--- config.mk ---
export PLATFORM = ihp-sg13g2
export DESIGN_NAME = gf_muldiv_arbiter
export DESIGN_NICKNAME = d
export VERILOG_FILES = /design/src/rtl/GF_Divider.sv /design/src/rtl/GF_Multiplier.sv /design/src/rtl/gf_muldiv_arbiter.sv
export SDC_FILE = /design/constraint.sdc
export NUM_CORES = 1
export LEC_CHECK = 0
export ABC_AREA = 1
export BUFFER_PORTS_ARGS = -buffer_cell sg13g2_buf_4
export CAP_MARGIN = 25
export CORE_MARGIN = 18
export CORE_UTILIZATION = 57
export DETAILED_ROUTE_END_ITERATION = 16
export GPL_TIMING_DRIVEN = 0
export PLACE_DENSITY = 0.89
export SYNTH_ARGS = -nofsm -noshare
export SYNTH_HDL_FRONTEND = slang
export SYNTH_SLANG_ARGS = --single-unit
--- constraint.sdc ---
create_clock -name clk -period 2 [get_ports clk]
set_clock_uncertainty 0.15 [all_clocks]
set_input_delay 0.4 -clock clk [delete_from_list [all_inputs] [get_ports clk]]
set_output_delay 0.4 -clock clk [all_outputs]
set_load 0.05 [all_outputs]
--- src/rtl/GF_Divider.sv ---
// GF_Divider -- combinational GF(2^W) divider.
//   a, b        : field elements (W bits), computes a / b
//   q           : quotient; 0 when b == 0
//   div_by_zero : high when b == 0
// Expects `SYMBOL_WIDTH and `GF_POLY from symbols.v. The fallbacks match
// GF_Multiplier.
`ifndef SYMBOL_WIDTH
  `define SYMBOL_WIDTH 4
`endif
`ifndef GF_POLY
  `define GF_POLY 4'b0011
`endif

module GF_Divider (
  input  logic [`SYMBOL_WIDTH-1:0] a,
  input  logic [`SYMBOL_WIDTH-1:0] b,
  output logic [`SYMBOL_WIDTH-1:0] q,
  output logic                     div_by_zero
);
  localparam int unsigned W = `SYMBOL_WIDTH;
  localparam logic [W-1:0] POLY = `GF_POLY;

  function automatic logic [W-1:0] gf_mul(input logic [W-1:0] x, input logic [W-1:0] y);
    logic [W-1:0] acc;
    acc = '0;
    for (int unsigned i = W; i > 0; i--) begin
      acc = {acc[W-2:0], 1'b0} ^ (acc[W-1] ? POLY : '0) ^ (y[i-1] ? x : '0);
    end
    return acc;
  endfunction

  // b^-1 = b^(2^W - 2) = b^2 * b^4 * ... * b^(2^(W-1)), built by repeated squaring
  function automatic logic [W-1:0] gf_inv(input logic [W-1:0] x);
    logic [W-1:0] sq;
    logic [W-1:0] inv;
    sq  = x;
    inv = W'(1);
    for (int unsigned k = 1; k < W; k++) begin
      sq  = gf_mul(sq, sq);
      inv = gf_mul(inv, sq);
    end
    return inv;
  endfunction

  assign div_by_zero = (b == '0);
  assign q           = div_by_zero ? '0 : gf_mul(a, gf_inv(b));
endmodule

--- src/rtl/GF_Multiplier.sv ---
// GF_Multiplier -- combinational GF(2^W) multiplier.
//   a, b : field elements (W bits)
//   p    : a * b reduced by the field's primitive polynomial
// Expects `SYMBOL_WIDTH, `N and `GF_POLY from symbols.v. The fallback values
// describe GF(16) with x^4 + x + 1. `GF_POLY holds the polynomial without
// its leading x^W term.
`ifndef SYMBOL_WIDTH
  `define SYMBOL_WIDTH 4
`endif
`ifndef N
  `define N 15
`endif
`ifndef GF_POLY
  `define GF_POLY 4'b0011
`endif

module GF_Multiplier (
  input  logic [`SYMBOL_WIDTH-1:0] a,
  input  logic [`SYMBOL_WIDTH-1:0] b,
  output logic [`SYMBOL_WIDTH-1:0] p
);
  localparam int unsigned W = `SYMBOL_WIDTH;
  localparam logic [W-1:0] POLY = `GF_POLY;

  // Horner-style shift-and-add, MSB of y first, reducing on every shift
  function automatic logic [W-1:0] gf_mul(input logic [W-1:0] x, input logic [W-1:0] y);
    logic [W-1:0] acc;
    acc = '0;
    for (int unsigned i = W; i > 0; i--) begin
      acc = {acc[W-2:0], 1'b0} ^ (acc[W-1] ? POLY : '0) ^ (y[i-1] ? x : '0);
    end
    return acc;
  endfunction

  assign p = gf_mul(a, b);
endmodule

--- src/rtl/gf_muldiv_arbiter.sv ---
// gf_muldiv_arbiter -- two-requester front end sharing one GF multiplier and
// one GF divider.
//   clk, reset           : single clock, synchronous active-high reset
//   req_valid/req_ready  : per-requester request handshake (bit i = requester i)
//   req_op0/1            : 0 = multiply, 1 = divide
//   req_a0/b0, req_a1/b1 : operands; divide computes a / b
//   resp_valid/resp_ready: per-requester result handshake
//   resp_data, resp_err  : shared result and divide-by-zero flag, qualified by resp_valid
//   busy                 : high whenever the FSM is not in IDLE
// Widths come from `SYMBOL_WIDTH in symbols.v.
// Optional macro GF_ARB_ROUND_ROBIN_EN: round-robin arbitration between the two
// requesters. When undefined, requester 0 has fixed priority.
`ifndef SYMBOL_WIDTH
  `define SYMBOL_WIDTH 4
`endif

module gf_muldiv_arbiter (
  input  logic                     clk,
  input  logic                     reset,
  input  logic [1:0]               req_valid,
  output logic [1:0]               req_ready,
  input  logic                     req_op0,
  input  logic                     req_op1,
  input  logic [`SYMBOL_WIDTH-1:0] req_a0,
  input  logic [`SYMBOL_WIDTH-1:0] req_b0,
  input  logic [`SYMBOL_WIDTH-1:0] req_a1,
  input  logic [`SYMBOL_WIDTH-1:0] req_b1,
  output logic [1:0]               resp_valid,
  input  logic [1:0]               resp_ready,
  output logic [`SYMBOL_WIDTH-1:0] resp_data,
  output logic                     resp_err,
  output logic                     busy
);
  localparam int unsigned W = `SYMBOL_WIDTH;

  typedef enum logic [1:0] {IDLE, EXEC, RESP} state_t;

  state_t         state;
  logic           grant;
  logic           pick;
  logic           cap_op;
  logic [W-1:0]   cap_a;
  logic [W-1:0]   cap_b;
  logic [W-1:0]   mul_p;
  logic [W-1:0]   div_q;
  logic           div_dbz;

`ifdef GF_ARB_ROUND_ROBIN_EN
  logic           last_grant;
`endif

  GF_Multiplier u_mul (
    .a (cap_a),
    .b (cap_b),
    .p (mul_p)
  );

  GF_Divider u_div (
    .a           (cap_a),
    .b           (cap_b),
    .q           (div_q),
    .div_by_zero (div_dbz)
  );

  // Only contention needs a policy; a lone requester always wins
  always_comb begin
`ifdef GF_ARB_ROUND_ROBIN_EN
    pick = (req_valid == 2'b11) ? ~last_grant : ~req_valid[0];
`else
    pick = ~req_valid[0];
`endif
  end

  always_comb begin
    req_ready = '0;
    if (state == IDLE && req_valid != 2'b00) begin
      req_ready[pick] = 1'b1;
    end
  end

  always_ff @(posedge clk) begin
    if (reset) begin
      state      <= IDLE;
      grant      <= 1'b0;
      cap_op     <= 1'b0;
      cap_a      <= '0;
      cap_b      <= '0;
      resp_valid <= '0;
      resp_data  <= '0;
      resp_err   <= 1'b0;
      busy       <= 1'b0;
`ifdef GF_ARB_ROUND_ROBIN_EN
      last_grant <= 1'b1;
`endif
    end else begin
      case (state)
        IDLE: begin
          if (req_valid != 2'b00) begin
            grant  <= pick;
            cap_op <= pick ? req_op1 : req_op0;
            cap_a  <= pick ? req_a1  : req_a0;
            cap_b  <= pick ? req_b1  : req_b0;
            busy   <= 1'b1;
            state  <= EXEC;
          end
        end
        EXEC: begin
          resp_data  <= cap_op ? div_q : mul_p;
          resp_err   <= cap_op & div_dbz;
          resp_valid <= grant ? 2'b10 : 2'b01;
          state      <= RESP;
        end
        RESP: begin
          // The handshake cycle returns to IDLE without accepting; the next
          // request is taken one cycle later, giving a 3-cycle op period
          if (resp_ready[grant]) begin
            resp_valid <= '0;
            busy       <= 1'b0;
            state      <= IDLE;
`ifdef GF_ARB_ROUND_ROBIN_EN
            last_grant <= grant;
`endif
          end
        end
        default: begin
          resp_valid <= '0;
          busy       <= 1'b0;
          state      <= IDLE;
        end
      endcase
    end
  end
endmodule

--- ihp-sg13g2_excerpts/config.mk ---
# Some lines of ihp-sg13g2/config.mk
# The design's config.mk overrides what is set with ?=.
export DONT_USE_CELLS += \
sg13g2_lgcp_1 \
sg13g2_sighold \
sg13g2_slgcp_1 \
sg13g2_dfrbp_2
export MIN_ROUTING_LAYER    ?= Metal2
export MAX_ROUTING_LAYER    ?= Metal5
--- ihp-sg13g2_excerpts/tech.lef ---
# Some lines of ihp-sg13g2/lef/sg13g2_tech.lef
LAYER Metal1
  TYPE ROUTING ;
  DIRECTION HORIZONTAL ;
  PITCH 0.42 ;
  WIDTH 0.16 ;
END Metal1
LAYER Metal2
  TYPE ROUTING ;
  DIRECTION VERTICAL ;
  PITCH 0.48 ;
  WIDTH 0.20 ;
END Metal2
LAYER Metal3
  TYPE ROUTING ;
  DIRECTION HORIZONTAL ;
  PITCH 0.42 ;
  WIDTH 0.20 ;
END Metal3
LAYER Metal4
  TYPE ROUTING ;
  DIRECTION VERTICAL ;
  PITCH 0.48 ;
  WIDTH 0.20 ;
END Metal4
LAYER Metal5
  TYPE ROUTING ;
  DIRECTION HORIZONTAL ;
  PITCH 0.42 ;
  WIDTH 0.20 ;
END Metal5
# Some lines of ihp-sg13g2/lef/sg13g2_stdcell.lef
SITE CoreSite
  CLASS CORE ;
  SIZE 0.48 BY 3.78 ;
END CoreSite
--- ihp-sg13g2_excerpts/setRC.tcl ---
# Some lines of ihp-sg13g2/setRC.tcl
# Resistance in kohm and capacitance in pF, per um of wire. Final timing uses extracted values instead.
set_layer_rc -layer Metal2 -resistance 2.53519E-03 -capacitance 1.69121E-04
set_layer_rc -layer Metal3 -resistance 1.54329E-03 -capacitance 1.82832E-04
set_layer_rc -layer Metal4 -resistance 6.31424E-04 -capacitance 1.66454E-04
set_layer_rc -layer Metal5 -resistance 6.84051E-04 -capacitance 8.57431E-05
set_wire_rc -signal -resistance 2.07259E-03 -capacitance 1.73072E-04
set_wire_rc -clock -resistance 2.48603E-03 -capacitance 1.44812E-04
--- ihp-sg13g2_excerpts/cells.lib ---
/* Parts of the Liberty data used for synthesis and timing (excerpt, values as in the source). It
   holds, for a selection of cell families, the type with the most instances after synthesis (run
   1). It also covers part of the worst setup path after layout (run 1). Some of that path's arcs
   have their delay table, with only the index points near the path's slews and loads. Other cells,
   attributes and tables are omitted. */
/* ihp-sg13g2/lib/sg13g2_stdcell_typ_1p20V_25C.lib */
library (sg13g2_stdcell_typ_1p20V_25C) {
  delay_model : table_lookup;
  capacitive_load_unit (1,pf);
  leakage_power_unit : "1pW";
  time_unit : "1ns";
  voltage_unit : "1V";
  input_threshold_pct_fall : 50;
  input_threshold_pct_rise : 50;
  nom_temperature : 25;
  nom_voltage : 1.2;
  output_threshold_pct_fall : 50;
  output_threshold_pct_rise : 50;
  slew_lower_threshold_pct_fall : 20;
  slew_lower_threshold_pct_rise : 20;
  slew_upper_threshold_pct_fall : 80;
  slew_upper_threshold_pct_rise : 80;
  operating_conditions (sg13g2_stdcell_typ_1p20V_25C) {
    process : 1;
    temperature : 25;
    voltage : 1.2;
  }
  lu_table_template (TIMING_DELAY_7x7ds1) {
    variable_1 : input_net_transition;
    variable_2 : total_output_net_capacitance;
  }
  cell (sg13g2_a21oi_1) {
    area : 9.072;
    cell_leakage_power : 114.477;
    pin (Y) {
      direction : "output";
      function : "!((A1*A2)+B1)";
      max_capacitance : 0.3;
      timing () {
        related_pin : "A1";
        timing_sense : negative_unate;
        timing_type : combinational;
        cell_rise (TIMING_DELAY_7x7ds1) {
          index_1 ("0.0186, 0.0966");
          index_2 ("0.001, 0.0234");
          values ( \
            "0.0469102, 0.178703", \
            "0.0726478, 0.211162" \
          );
        }
      }
    }
    pin (A1) {
      direction : "input";
      capacitance : 0.00301392;
    }
    pin (A2) {
      direction : "input";
      capacitance : 0.00304949;
    }
    pin (B1) {
      direction : "input";
      capacitance : 0.00287829;
    }
  }
  cell (sg13g2_buf_1) {
    area : 7.2576;
    pin (X) {
      direction : "output";
      function : "A";
      max_capacitance : 0.3;
      timing () {
        related_pin : "A";
        timing_sense : positive_unate;
        timing_type : combinational;
        cell_rise (TIMING_DELAY_7x7ds1) {
          index_1 ("0.0186, 0.0966");
          index_2 ("0.0234, 0.039, 0.0648");
          values ( \
            "0.115315, 0.158891, 0.230819", \
            "0.149228, 0.192875, 0.26469" \
          );
        }
      }
    }
    pin (A) {
      direction : "input";
      capacitance : 0.00226339;
    }
  }
  cell (sg13g2_dfrbpq_1) {
    area : 48.9888;
    cell_leakage_power : 510.516;
    pin (Q) {
      direction : "output";
      function : "IQ";
      max_capacitance : 0.3;
      timing () {
        related_pin : "CLK";
        timing_sense : non_unate;
        timing_type : rising_edge;
        cell_rise (TIMING_DELAY_7x7ds1) {
          index_1 ("0.0186, 0.0966");
          index_2 ("0.001, 0.0234");
          values ( \
            "0.156312, 0.221556", \
            "0.193883, 0.259702" \
          );
        }
      }
    }
    pin (CLK) {
      direction : "input";
      capacitance : 0.00276968;
    }
    pin (D) {
      direction : "input";
      capacitance : 0.00141962;
    }
    pin (RESET_B) {
      direction : "input";
      capacitance : 0.00508666;
    }
    ff (IQ,IQN) {
      clear : "RESET_B'";
      clocked_on : "CLK";
      next_state : "D";
    }
  }
  cell (sg13g2_nand2_1) {
    area : 7.2576;
    cell_leakage_power : 81.2456;
    pin (Y) {
      direction : "output";
      function : "!(A*B)";
      max_capacitance : 0.3;
      timing () {
        related_pin : "A";
        timing_sense : negative_unate;
        timing_type : combinational;
        cell_rise (TIMING_DELAY_7x7ds1) {
          index_1 ("0.0186, 0.0966");
          index_2 ("0.001, 0.0234, 0.039");
          values ( \
            "0.022718, 0.0868603, 0.130096", \
            "0.0437056, 0.129513, 0.174291" \
          );
        }
      }
      timing () {
        related_pin : "B";
        timing_sense : negative_unate;
        timing_type : combinational;
        cell_rise (TIMING_DELAY_7x7ds1) {
          index_1 ("0.0186, 0.0966");
          index_2 ("0.001, 0.0234, 0.039");
          values ( \
            "0.0264791, 0.090237, 0.133536", \
            "0.0522366, 0.133473, 0.178013" \
          );
        }
      }
    }
    pin (A) {
      direction : "input";
      capacitance : 0.00288593;
    }
    pin (B) {
      direction : "input";
      capacitance : 0.00297812;
    }
  }
  cell (sg13g2_nand2_2) {
    area : 10.8864;
    pin (Y) {
      direction : "output";
      function : "!(A*B)";
      max_capacitance : 0.6;
      timing () {
        related_pin : "B";
        timing_sense : negative_unate;
        timing_type : combinational;
        cell_fall (TIMING_DELAY_7x7ds1) {
          index_1 ("0.0186, 0.0966");
          index_2 ("0.001, 0.0468");
          values ( \
            "0.0335398, 0.133185", \
            "0.0573555, 0.170153" \
          );
        }
      }
    }
    pin (A) {
      direction : "input";
      capacitance : 0.00559162;
    }
    pin (B) {
      direction : "input";
      capacitance : 0.00571313;
    }
  }
  cell (sg13g2_nand4_1) {
    area : 10.8864;
    pin (Y) {
      direction : "output";
      function : "!(A*B*C*D)";
      max_capacitance : 0.3;
      timing () {
        related_pin : "C";
        timing_sense : negative_unate;
        timing_type : combinational;
        cell_fall (TIMING_DELAY_7x7ds1) {
          index_1 ("0.174, 0.3294, 0.6408");
          index_2 ("0.001, 0.0234");
          values ( \
            "0.122763, 0.31317", \
            "0.149237, 0.359991", \
            "0.184844, 0.43981" \
          );
        }
      }
    }
    pin (A) {
      direction : "input";
      capacitance : 0.00287103;
    }
    pin (B) {
      direction : "input";
      capacitance : 0.00301034;
    }
    pin (C) {
      direction : "input";
      capacitance : 0.00302907;
    }
    pin (D) {
      direction : "input";
      capacitance : 0.00299934;
    }
  }
}
### Cells and area after synthesis (run 1), for the excerpt's cell types

Cells by type
* nand2_1: count 64, area 464.5 µm²
* a21oi_1: count 38, area 344.7 µm²
* dfrbpq_1: count 20, area 979.8 µm²
* nand2_2: count 10, area 108.9 µm²
* buf_1: count 6, area 43.5 µm²
* nand4_1: count 3, area 32.7 µm²
* other types (15): count 108, area 1070.5 µm²
* all cells: count 249, area 3044.6 µm²

### Worst setup path after layout (run 1), arc by arc

Loads are pin plus wire capacitance. Wire resistance can move a delay away from a plain table lookup.

* kind: register to register
* launch clock arrival: 0.1879 ns

Arcs
* dfrbpq_1: arc CLK to Q, edges rise to rise, wire delay to the input 0.0000 ns, input transition 0.0419 ns, load 0.0216 pF, arc delay 0.2275 ns, output arrival 0.4154 ns
* buf_8: arc A to X, edges rise to rise, wire delay to the input 0.0001 ns, input transition 0.0946 ns, load 0.0174 pF, arc delay 0.0992 ns, output arrival 0.5147 ns
* buf_1: arc A to X, edges rise to rise, wire delay to the input 0.0001 ns, input transition 0.0255 ns, load 0.0432 pF, arc delay 0.1732 ns, output arrival 0.6880 ns
* nand4_1: arc C to Y, edges rise to fall, wire delay to the input 0.0004 ns, input transition 0.1807 ns, load 0.0190 pF, arc delay 0.2775 ns, output arrival 0.9659 ns
* nand2_2: arc B to Y, edges fall to rise, wire delay to the input 0.0002 ns, input transition 0.2440 ns, load 0.0176 pF, arc delay 0.1134 ns, output arrival 1.0795 ns
* nand2_1: arc A to Y, edges rise to fall, wire delay to the input 0.0002 ns, input transition 0.0848 ns, load 0.0101 pF, arc delay 0.0939 ns, output arrival 1.1735 ns
* nand2_1: arc B to Y, edges fall to rise, wire delay to the input 0.0001 ns, input transition 0.0764 ns, load 0.0117 pF, arc delay 0.0821 ns, output arrival 1.2557 ns
* nand2_2: arc B to Y, edges rise to fall, wire delay to the input 0.0001 ns, input transition 0.0675 ns, load 0.0142 pF, arc delay 0.0794 ns, output arrival 1.3352 ns
* nand2_1: arc A to Y, edges fall to rise, wire delay to the input 0.0001 ns, input transition 0.0593 ns, load 0.0034 pF, arc delay 0.0419 ns, output arrival 1.3773 ns
* nand2_1: arc A to Y, edges rise to fall, wire delay to the input 0.0000 ns, input transition 0.0319 ns, load 0.0060 pF, arc delay 0.0557 ns, output arrival 1.4330 ns
* nand2_1: arc B to Y, edges fall to rise, wire delay to the input 0.0001 ns, input transition 0.0473 ns, load 0.0076 pF, arc delay 0.0565 ns, output arrival 1.4896 ns
* nand2_1: arc B to Y, edges rise to fall, wire delay to the input 0.0000 ns, input transition 0.0473 ns, load 0.0037 pF, arc delay 0.0560 ns, output arrival 1.5456 ns
* nand2_1: arc A to Y, edges fall to rise, wire delay to the input 0.0000 ns, input transition 0.0356 ns, load 0.0050 pF, arc delay 0.0396 ns, output arrival 1.5852 ns
* nand3_1: arc A to Y, edges rise to fall, wire delay to the input 0.0000 ns, input transition 0.0366 ns, load 0.0046 pF, arc delay 0.0723 ns, output arrival 1.6575 ns
* a21oi_1: arc A1 to Y, edges fall to rise, wire delay to the input 0.0000 ns, input transition 0.0707 ns, load 0.0033 pF, arc delay 0.0780 ns, output arrival 1.7356 ns

* arrival time: 1.7356 ns
* data required time: 1.9121 ns
* path slack: 0.1765 ns

==> results of run 1 <==
[worst max-delay path by stage]
stage	slack, ps	endpoint
4_1_cts	170	resp_data[1]
6_report	180	resp_data[1]
2_1_floorplan	520	req_ready[1]
3_3_place_gp	380	req_ready[1]
5_1_grt	0.8	resp_data[2]
3_5_place_dp	190	resp_data[1]
[per-stage QoR]
stage,instances,total power [mW],setup WS [ps]
final,320,1.21,177
after global routing,320,1.27,0.773
after detailed placement,315,1.03,191
after floorplan,268,0.904,518
after global placement,301,1.00,376
after CTS,320,1.21,175
[placed cells by master (no fill, tap or decap), types with 12 or more instances in the layout]
cell | synthesis | layout
nand2_1 | 64 | 64
a21oi_1 | 38 | 38
tiehi | 1 | 20
xnor2_1 | 20 | 20
nor2_1 | 12 | 12
buf_1 | 6 | 20
nand3_1 | 14 | 14
inv_1 | 18 | 18
buf_4 | 0 | 38
dfrbpq_1 | 20 | 20
o21ai_1 | 18 | 18
[where the power goes]
| group | switching (mW) | internal (mW) | total (mW) |
|---|---|---|---|
| registers | 0.0183 | 0.592 | 0.610 |
| clock network | 0.0870 | 0.0918 | 0.179 |
| logic | 0.247 | 0.170 | 0.417 |
| total | 0.353 | 0.853 | 1.21 |
[sequential cells by signal, summed over array words and instances, names as in the netlist]
register and flops:
resp_err 1, resp_data 4, cap_a 4, busy 1, state 2, cap_op 1
resp_valid 2, grant 1, cap_b 4
[Yosys cell counts (all sizes together)]
master	number
nand4	3
nand2	74
dfrbpq	20
xnor2	20
nand2b	4
nand3	14
buf	13
inv	20
xor2	1
tiehi	1
a21oi	38
o21ai	18
nor2b	9
nor2	12
nand3b	1
a21o	1
[critical path, stage by stage, from the launching register on]
cell	delay [ps]
dfrbpq_1	230
buf_8	100
buf_1	170
nand4_1	280
nand2_2	110
nand2_1	90
nand2_1	80
nand2_2	80
nand2_1	40
nand2_1	60
nand2_1	60
nand2_1	60
nand2_1	40
nand3_1	70
a21oi_1	80
[cells by family after synthesis]
| family | count (synthesis) | share of synthesized area [%] |
|---|---|---|
| AND/OR/NAND/NOR | 117 | 31.2 |
| AO/OA/AOI/OAI | 57 | 17.1 |
| buffers and inverters | 33 | 9.24 |
| XOR/XNOR | 21 | 10.0 |
| flip-flops | 20 | 32.2 |
| other | 1 | 0.238 |
[timing repair]
| action | in CTS | in global routing |
|---|---|---|
| endpoints found under the hold margin | 0 | 0 |
| endpoints found under the setup margin | 0 | 1 |
| setup buffers | 0 | 0 |
[per-layer routing]
metal	GRT usage, %	routed length [um]	vias up
Metal5	0	12	-
Metal4	0.563	388	3
Metal3	9.83	2390	56
Metal2	22.7	3640	732
Metal1	-	-	944
[final cells by class]
| type | count | area, um^2 | area share, % |
|---|---|---|---|
| repair buffers | 47 | 581 | 15.1 |
| plain buffers | 13 | 165 | 4.30 |
| tie cells | 20 | 145 | 3.78 |
| inverters | 20 | 116 | 3.03 |
| clock buffers | 5 | 72.6 | 1.89 |
| multi-input cells | 195 | 1780 | 46.3 |
| flip-flops and latches | 20 | 980 | 25.5 |
==> results by group, run 1 <==
Logic synthesis
  – Ranking of synthesized cells by area: dfrbpq_1 (32%), nand2_1 (15%), a21oi_1 (11%), xnor2_1 (9.5%), o21ai_1 (5.4%)
  – Post-synthesis cell type count: 21
  – Yosys warnings: 1
  – Post-synth top area cell: dfrbpq_1
  – Syn Inst Count: 249
  – FF+latch count, synth: 20
  – Register area share after synthesis: 32.2%
  – Synth Cell Area: 3040 um^2
  – Mean Syn Cell Area: 12.2 um^2
  – Top cell type's share of synthesized area: 32.2%

STA
  – Max-slew violations: 0
  – Unrepaired setup endpoints after global routing: no
  – Hold_ws: 156 ps
  – Slew @ Worst Pin: 287 ps
  – Rel. slew slack: 88.6%
  – Highest clock rate: 548 MHz
  – Final setup violation count: 0
  – Crit path time final: 1820 ps
  – Final hold vios: 0
  – Setup TNS: 0 ps
  – Max-fanout violation count: 0
  – Fin crit share: 91.2%

Worst hold path
  – Worst Hold End: resp_valid[0]
  – Cells on Worst Hold Path: 2
  – Hold Path Class: register to register
  – Min-delay src: resp_valid[0]

Clock tree
  – TritonCTS clock tree: built
  – CTS buffer count: 5
  – Clock root cell: buf_4
  – Reg clk slew, reported paths: 40 ps
  – H-tree depth: 2
  – Clock latency on the worst-skew pair: 190 ps
  – Hold-fix buffers, CTS: 0
  – CTS max path bufs: 2
  – Post-cts sizing count: 0
  – CTS Sinks: 20

Placed design
  – Post-DP HPWL: 5.33 mm
  – Placer congestion estimate: 0.498
  – Placed Area: 3760 um^2
  – Port bufs: 33

Floorplan
  – Initial core utilization: 58.5%
  – Die Wd: 109 um
  – Site Rows: 19
  – Die Y: 109 um
  – Tap cells: 0
  – Die Area: 11900 um^2
  – I/O Pins: 34
  – Core footprint: 5210 um^2

GRT
  – Global Route Usage Sum: 7.82%
  – Overflow left after global routing: 0
  – Number of global-route vias before repair: 1788
  – Antenna violations before repair: 0
  – Largest net degree at the start of global routing: 9
  – Global-route wire length before repair: 10.8 mm

Layout
  – Area Growth Syn to Fin: 26.0%
  – Fill count: 281
  – Antenna Cells: 0
  – Layout cell share with drive strength beyond 1: 17.8%
  – Final Instance Area: 3840 um^2
  – Final-stage net count: 346
  – Final Util: 73.7%

Worst setup path
  – Kind of critical path: register to register
  – FF-to-FF Start: cap_b[0]
  – Worst EP required: 1910 ps
  – CP arrival: 1740 ps
  – Crit start category: register
  – Worst reg-to-reg path cell count: 14
  – Worst setup EP type: register
  – CP max FO: 8
  – Reg2reg setup slack: 180 ps
  – Critical path startpoint: cap_b[0]
  – Worst r2r dst: resp_data[1]

Route
  – Routed Antenna Nets: 0
  – Drt pass-1 iters: 4
  – DR iter-0 viols: 121
  – Residual DRC count: 0
  – WL final: 6.42 mm
  – Vias: 1735
  – WL/cell: 20.1 um
  – Via density: 5.42

Run
  – Max-cap violation count: 0

Pwr
  – Pleak: 104 nW
  – PwrDens: 314 nW/um^2
  – Max IR drop VDD: 4.88 mV

Outcome
  – Status: complete, no violations
No activity file was read; power rests on OpenSTA's default activity.
==> inputs of run 2 (changes only) <==
Settings changed: ABC_AREA 1 to unset, CORE_UTILIZATION 57 to 60, PLACE_DENSITY 0.89 to 0.91.
==> results by group, run 2 <==
Layout
  – FF/Latch Area: 980 um^2 (unchanged)
  – Antenna Cells: 0 (unchanged)
  – Area Growth Syn to Fin: 22.8%
  – Final Non-Filler Cells: 405 (+27%)
  – Layout cell share with drive strength beyond 1: 15.1% (-2.8 points)
  – Leading cell type in the layout, fill and taps excluded: buf_4
  – Fill count: 308 (+9.6%)
  – Top Registers: cap_a x4, cap_b x4, resp_data x4
  – Most frequent cells in the layout: buf_4 (39), o21ai_1 (37), nand2_1 (36)
  – Final-stage net count: 431 (+25%)
  – Area of the multi-input gates: 2550 um^2 (+43%)
  – Final Util: 76.0% (+2.4 points)

Logic synthesis
  – Mux contribution to synthesized area: 3.20% (+3.2 points)
  – Yosys warnings: 1 (unchanged)
  – Ranking of synthesized cells by area: dfrbpq_1 (25%), o21ai_1 (8.5%), nand2_1 (6.6%), nor2_1 (6.2%), buf_8 (6.0%)
  – Synth top cells by count: o21ai_1 (37), nand2_1 (36), nor2_1 (34)
  – Largest family of logic cells by synthesized area: simple AND/OR/NAND/NOR gates
  – Compound-Gate Fraction of Synth Area: 20.8% (+3.7 points)
  – Mean Syn Cell Area: 12.4 um^2 (+1.3%)
  – Top cell type's share of synthesized area: 24.7% (-7.5 points)
  – Most used flip-flop cell after synthesis: dfrbpq_1
  – Register area share after synthesis: 24.7% (-7.5 points)
  – Post-synthesis simple-gate area fraction: 33.3% (+2.0 points)
  – FF+latch count, synth: 20 (unchanged)
  – Xor/xnor share of the synthesized area: 6.96% (-3.1 points)
  – Synth Cell Area: 3960 um^2 (+30%)
  – Post-synth top area cell: dfrbpq_1
  – Post-synthesis cell type count: 31 (+48%)
  – Syn Inst Count: 320 (+29%)
  – Count leader, synth: o21ai_1

Pwr
  – PwrDens: 288 nW/um^2 (-8.3%)
  – Max IR drop VDD: 3.10 mV (-36%)
  – Power consumption: 1.40 mW (+16%)
  – Pleak: 128 nW (+23%)

STA
  – Rel. slew slack: 88.9% (+0.35 points)
  – Setup TNS: 0 ps (unchanged)
  – Slew @ Worst Pin: 278 ps (-8.78 ps)
  – Final setup violation count: 0 (unchanged)
  – Max-fanout violation count: 0 (unchanged)
  – Fin crit share: 93.9% (+2.7 points)
  – Crit path time final: 1880 ps (+54.4 ps)
  – Hold_ws: 150 ps (-5.09 ps)
  – Max-slew violations: 0 (unchanged)
  – Final hold vios: 0 (unchanged)
  – Highest clock rate: 533 MHz (-2.9%)

Worst setup path
  – Crit start category: input pin
  – FF-to-FF Start: cap_b[0]
  – Worst r2r dst: resp_data[1]
  – Kind of critical path: input pin to primary output
  – Critical path, cell by cell: buf_4 -> nor2_1 -> nor3_1 -> buf_1 -> buf_1 -> nor2b_1 -> buf_4
  – Critical-path top delay cell: nor3_1
  – Worst EP required: 1450 ps (-460 ps)
  – Reg2reg setup slack: 120 ps (-50 ps)
  – CP arrival: 1330 ps (-410 ps)
  – Worst reg-to-reg path cell count: 13 (-1)
  – Worst setup EP type: primary output
  – CP max FO: 8 (unchanged)
  – CP max stage delay: 200 ps (-80 ps)

Placed design
  – Placed insts: 398 (+26%)
  – Post-DP HPWL: 7.66 mm (+44%)
  – Placer congestion estimate: 0.559 (+12%)
  – Port bufs: 33 (unchanged)

Clock tree
  – CTS max path bufs: 2 (unchanged)
  – Reg clk slew, reported paths: 40 ps (about the same)
  – Hold-fix buffers, CTS: 0 (unchanged)
  – H-tree depth: 2 (unchanged)
  – Clock root cell: buf_4
  – CTS Sinks: 20 (unchanged)
  – CTS buffer count: 5 (unchanged)
  – Clock latency on the worst-skew pair: 190 ps (about the same)
  – TritonCTS clock tree: built

Route
  – WL final: 9.78 mm (+52%)
  – Routed Antenna Nets: 0 (unchanged)
  – Residual DRC count: 0 (unchanged)
  – DR WL Metal3: 4.01 mm (+68%)
  – Via density: 6.37 (+18%)
  – Metal4 routed WL: 1.22 mm (+210%)
  – WL/cell: 24.2 um (+20%)
  – Drt pass-1 iters: 5 (+1)
  – Metal2 wire length: 4.48 mm (+23%)
  – DR iter-0 viols: 391 (+220%)
  – Vias: 2581 (+49%)

Worst hold path
  – Min-delay src: resp_err
  – Cells on Worst Hold Path: 2 (unchanged)
  – Worst Hold End: resp_err
  – Hold Path Class: register to register

Floorplan
  – I/O Pins: 34 (unchanged)
  – Initial core utilization: 61.9% (+3.4 points)
  – Tap cells: 0 (unchanged)
  – Die Wd: 117 um (+7.5%)
  – Site Rows: 21 (+2)
  – Die Area: 13800 um^2 (+16%)
  – Die Y: 117 um (+7.5%)
  – Core footprint: 6400 um^2 (+23%)

Outcome
  – Status: complete, no violations

GRT
  – Overflow left after global routing: 0 (unchanged)
  – Number of global-route vias before repair: 2489 (+39%)
  – Global Route Usage Sum: 10.1% (+2.2 points)
  – Largest net degree at the start of global routing: 9 (unchanged)
  – Antenna violations before repair: 0 (unchanged)
  – Global-route wire length before repair: 15.8 mm (+47%)

Run
  – Max-cap violation count: 0 (unchanged)
run 2: cell types whose count changed in the layout (fill, tap and decap cells not counted), moves of 8 or more:
cell	before	now
xor2_1	1	9
a21oi_1	38	22
a22oi_1	0	10
nor2_1	12	34
nor2b_1	9	20
or2_1	0	8
nand2_2	10	0
o21ai_1	18	37
a221oi_1	0	8
xnor2_1	20	10
nand2_1	64	36
nor3_1	0	9
buf_1	20	33
run 2: logic make-up (layout without fill, tap and decap cells):
logic type                count (synthesis)  count (layout)
AOI/OAI and AO/OA                        82              82
xor gates and xnor gates                 19              19
buffers and inverters                    38             104
DFF                                      20              20
muxes                                     7               7
other                                     1              20
and+or+nand+nor                         153             153
run 2: worst max path at each step:
stage                             from           end  slack, ps  depth (start not counted)
after floorplan           req_valid[0]  req_ready[1]        260                          4
after global placement    req_valid[0]  req_ready[1]        200                          6
after detailed placement      cap_b[0]  resp_data[1]        -40                         12
after CTS                     cap_b[0]  resp_data[1]          8                         12
after global routing          cap_b[2]  resp_data[2]         -7                         11
final                     req_valid[0]  req_ready[1]        120                          7
run 2: critical path, delay by kind of cell:
family | cells | cell delay, ps
buf+inv | 4 | 550
simple gates | 3 | 390
run 2: cell type report:
class,count,share of cell area (%)
multi-input cells,261,52.3
flip-flops and latches,20,20.1
repair buffers,61,14.2
plain buffers,26,7.53
tie cells,20,2.98
clock buffers,5,1.49
inverters,12,1.34
run 2: metal layers:
| layer | part of all wire [%] | track usage, % |
|---|---|---|
| Metal2 | 46 | 25.5 |
| Metal3 | 41 | 14.6 |
| Metal4 | 12 | 1.91 |
| Metal5 | 0.77 | 0 |
run 2: power breakdown:
part	switching, mW	total, mW	internal (mW)
logic	0.341	0.608	0.268
clock network	0.0886	0.181	0.0919
registers	0.0232	0.614	0.591
total	0.452	1.40	0.951
run 2: stage by stage:
step,cell area (um^2),setup WS [ps]
after floorplan,4100,263
after global placement,4580,202
after detailed placement,4770,-41.4
after CTS,4840,8.28
after global routing,4870,-6.66
final,4870,122
run 2: repair_timing:
action / in CTS / in global routing
setup endpoints to repair: 2 / 3
gates resized for setup: 1 / 4
setup buffers: 0 / 2
hold endpoints to repair: 0 / 0
gates cloned: 0 / 0
pin swaps: 0 / 1
==> inputs of run 3 (changes only) <==
Settings changed: CORE_ASPECT_RATIO set to 0.7.
==> results by group, run 3 (synthesis gave the netlist of run 2 again) <==
Outcome
  – Status: complete, no violations

GRT
  – Global-route wire length before repair: 16.4 mm (+4.0%)
  – Global Route Usage Sum: 10.5% (+0.45 points)
  – GRT Metal2 Usage: 24.5% (-1.0 points)
  – GRT busiest layer: Metal2
  – Largest net degree at the start of global routing: 9 (unchanged)
  – Number of global-route vias before repair: 2516 (+1.1%)
  – GR Util Metal3: 17.9% (+3.3 points)
  – Antenna violations before repair: 0 (unchanged)
  – Metal4 Use GR: 0.344% (-1.6 points)
  – Overflow left after global routing: 0 (unchanged)

Worst setup path
  – CP max FO: 8 (unchanged)
  – Worst setup EP type: register
  – Reg2reg setup slack: 100 ps (-30 ps)
  – Critical path, cell by cell: buf_8 -> buf_2 -> buf_8 -> buf_2 -> buf_8 -> buf_2 -> a221oi_1 -> nand4_1 -> o21ai_1 -> xor2_1 -> a22oi_1 -> o21ai_1
  – Worst r2r dst: resp_data[1]
  – Crit start category: register
  – Worst reg-to-reg path cell count: 12 (-1)
  – Critical path startpoint: cap_b[0]
  – CP max stage delay: 200 ps (about the same)
  – Critical-path top delay cell: dfrbpq_1
  – Buf/Inv on CP: 6 (+2)
  – Cell family with most CP delay: buffers and inverters
  – CP arrival: 1810 ps (+480 ps)
  – Worst EP required: 1910 ps (+460 ps)
  – FF-to-FF Start: cap_b[0]
  – Kind of critical path: register to register

Pwr
  – Pleak: 116 nW (-9.8%)
  – PwrDens: 290 nW/um^2 (+0.70%)
  – Max IR drop VDD: 3.49 mV (+13%)

Floorplan
  – I/O Pins: 34 (unchanged)
  – Die Y: 104 um (-11%)
  – Die Area: 13800 um^2 (+0.68%)
  – Site Rows: 17 (-19%)
  – Core footprint: 6200 um^2 (-3.1%)
  – Tap cells: 0 (unchanged)
  – Initial core utilization: 63.9% (+2.0 points)
  – Die Wd: 133 um (+14%)

Route
  – WL/cell: 25.4 um (+5.3%)
  – DR iter-0 viols: 303 (-23%)
  – Drt pass-1 iters: 5 (unchanged)
  – Routed Antenna Nets: 0 (unchanged)
  – Residual DRC count: 0 (unchanged)
  – Via density: 6.25 (-1.8%)
  – WL final: 10.3 mm (+5.0%)
  – Vias: 2527 (-2.1%)

STA
  – Setup TNS: 0 ps (unchanged)
  – Fin crit share: 95.2% (+1.3 points)
  – Hold_ws: 148 ps (-2.82 ps)
  – Max-fanout violation count: 0 (unchanged)
  – Final setup violation count: 0 (unchanged)
  – Final hold vios: 0 (unchanged)
  – Crit path time final: 1900 ps (+25.1 ps)
  – Unrepaired setup endpoints after global routing: yes
  – Max-slew violations: 0 (unchanged)
  – Rel. slew slack: 89.8% (+0.86 points)
  – Highest clock rate: 525 MHz (-1.3%)
  – Slew @ Worst Pin: 256 ps (-21.5 ps)

Worst hold path
  – Worst Hold End: resp_err
  – Hold Path Class: register to register
  – Cells on Worst Hold Path: 2 (unchanged)
  – Min-delay src: resp_err

Placed design
  – Placer congestion estimate: 0.572 (+2.3%)
  – Post-DP HPWL: 8.41 mm (+9.7%)
  – Port bufs: 33 (unchanged)

Layout
  – Antenna Cells: 0 (unchanged)
  – Final-stage net count: 430 (-0.23%)
  – Top Registers: cap_a x4, cap_b x4, resp_data x4
  – Layout cell share with drive strength beyond 1: 15.6% (+0.53 points)
  – Leading cell type in the layout, fill and taps excluded: buf_4
  – Most frequent cells in the layout: buf_4 (39), o21ai_1 (37), nand2_1 (35)
  – Area Growth Syn to Fin: 22.9% (about the same)
  – Fill count: 289 (-6.2%)

Clock tree
  – Reg clk slew, reported paths: 40 ps (about the same)
  – CTS buffer count: 5 (unchanged)
  – TritonCTS clock tree: built
  – Clock root cell: buf_4
  – CTS Sinks: 20 (unchanged)
  – CTS max path bufs: 2 (unchanged)
  – Clock latency on the worst-skew pair: 190 ps (about the same)
  – H-tree depth: 2 (unchanged)

Run
  – Max-cap violation count: 0 (unchanged)
==> run 3: cell types whose count changed in the layout (fill, tap and decap cells not counted) <==
cell	previous run	this run
nor3_2	0	1
nor3_1	9	8
nand2_1	36	35
nand2_2	0	1
buf_1	33	32
==> run 3: worst max-delay path by stage <==
| stage | end | cells past startpoint |
|---|---|---|
| after floorplan | req_ready[1] | 4 |
| after global placement | req_ready[1] | 6 |
| after detailed placement | resp_data[3] | 12 |
| after CTS | req_ready[1] | 7 |
| after global routing | resp_data[1] | 12 |
| final | resp_data[1] | 12 |
==> run 3: power by group <==
part | switching, mW | total (mW) | internal, mW
combinational | 0.348 | 0.615 | 0.267
clock | 0.0909 | 0.183 | 0.0920
sequential | 0.0251 | 0.616 | 0.591
==> run 3: layout make-up <==
class / count / area [um^2] / share of cell area (%)
inverter: 12 / 65.3 / 1.34
sequential: 20 / 980 / 20.1
timing repair buffer: 60 / 686 / 14.1
multi-input combinational: 261 / 2560 / 52.5
tie: 20 / 145 / 2.98
clock buffer: 5 / 72.6 / 1.49
buffer: 26 / 367 / 7.52
==> run 3: repair_timing <==
action,CTS,global route
setup buffers,0,1
setup endpoints to repair,3,4
resized for setup,2,6
hold buffers,0,0
pin swaps,0,2
==> run 3: worst reg2reg max path: cells and delay by family (launching register included) <==
| kind | cells | stage delay (ps) |
|---|---|---|
| flip-flops | 1 | 200 |
| AO/OA/AOI/OAI | 4 | 440 |
| AND/OR/NAND/NOR | 1 | 150 |
| XOR/XNOR | 1 | 190 |
| buffers and inverters | 6 | 640 |
==> run 3: stage by stage <==
stage / setup WS (ps) / total power [mW] / area (um^2) / std cells / utilization [%]
3_5_place_dp: -97.6 / 1.21 / 4770 / 398 / 76.9
5_1_grt: -12.0 / 1.49 / 4870 / 404 / 78.6
2_1_floorplan: 263 / 1.03 / 4100 / 339 / -
3_3_place_gp: 169 / 1.17 / 4580 / 372 / 73.9
4_1_cts: 22.6 / 1.40 / 4850 / 403 / 78.2
6_report: 97.0 / 1.41 / 4870 / 404 / 78.6
==> run 3: metal layers <==
metal / vias up / part of all wire [%] / wire, um
Metal1: 1255 / - / -
Metal2: 1100 / 45 / 4650
Metal3: 159 / 47 / 4800
Metal4: 13 / 6.9 / 706
Metal5: - / 1.1 / 116
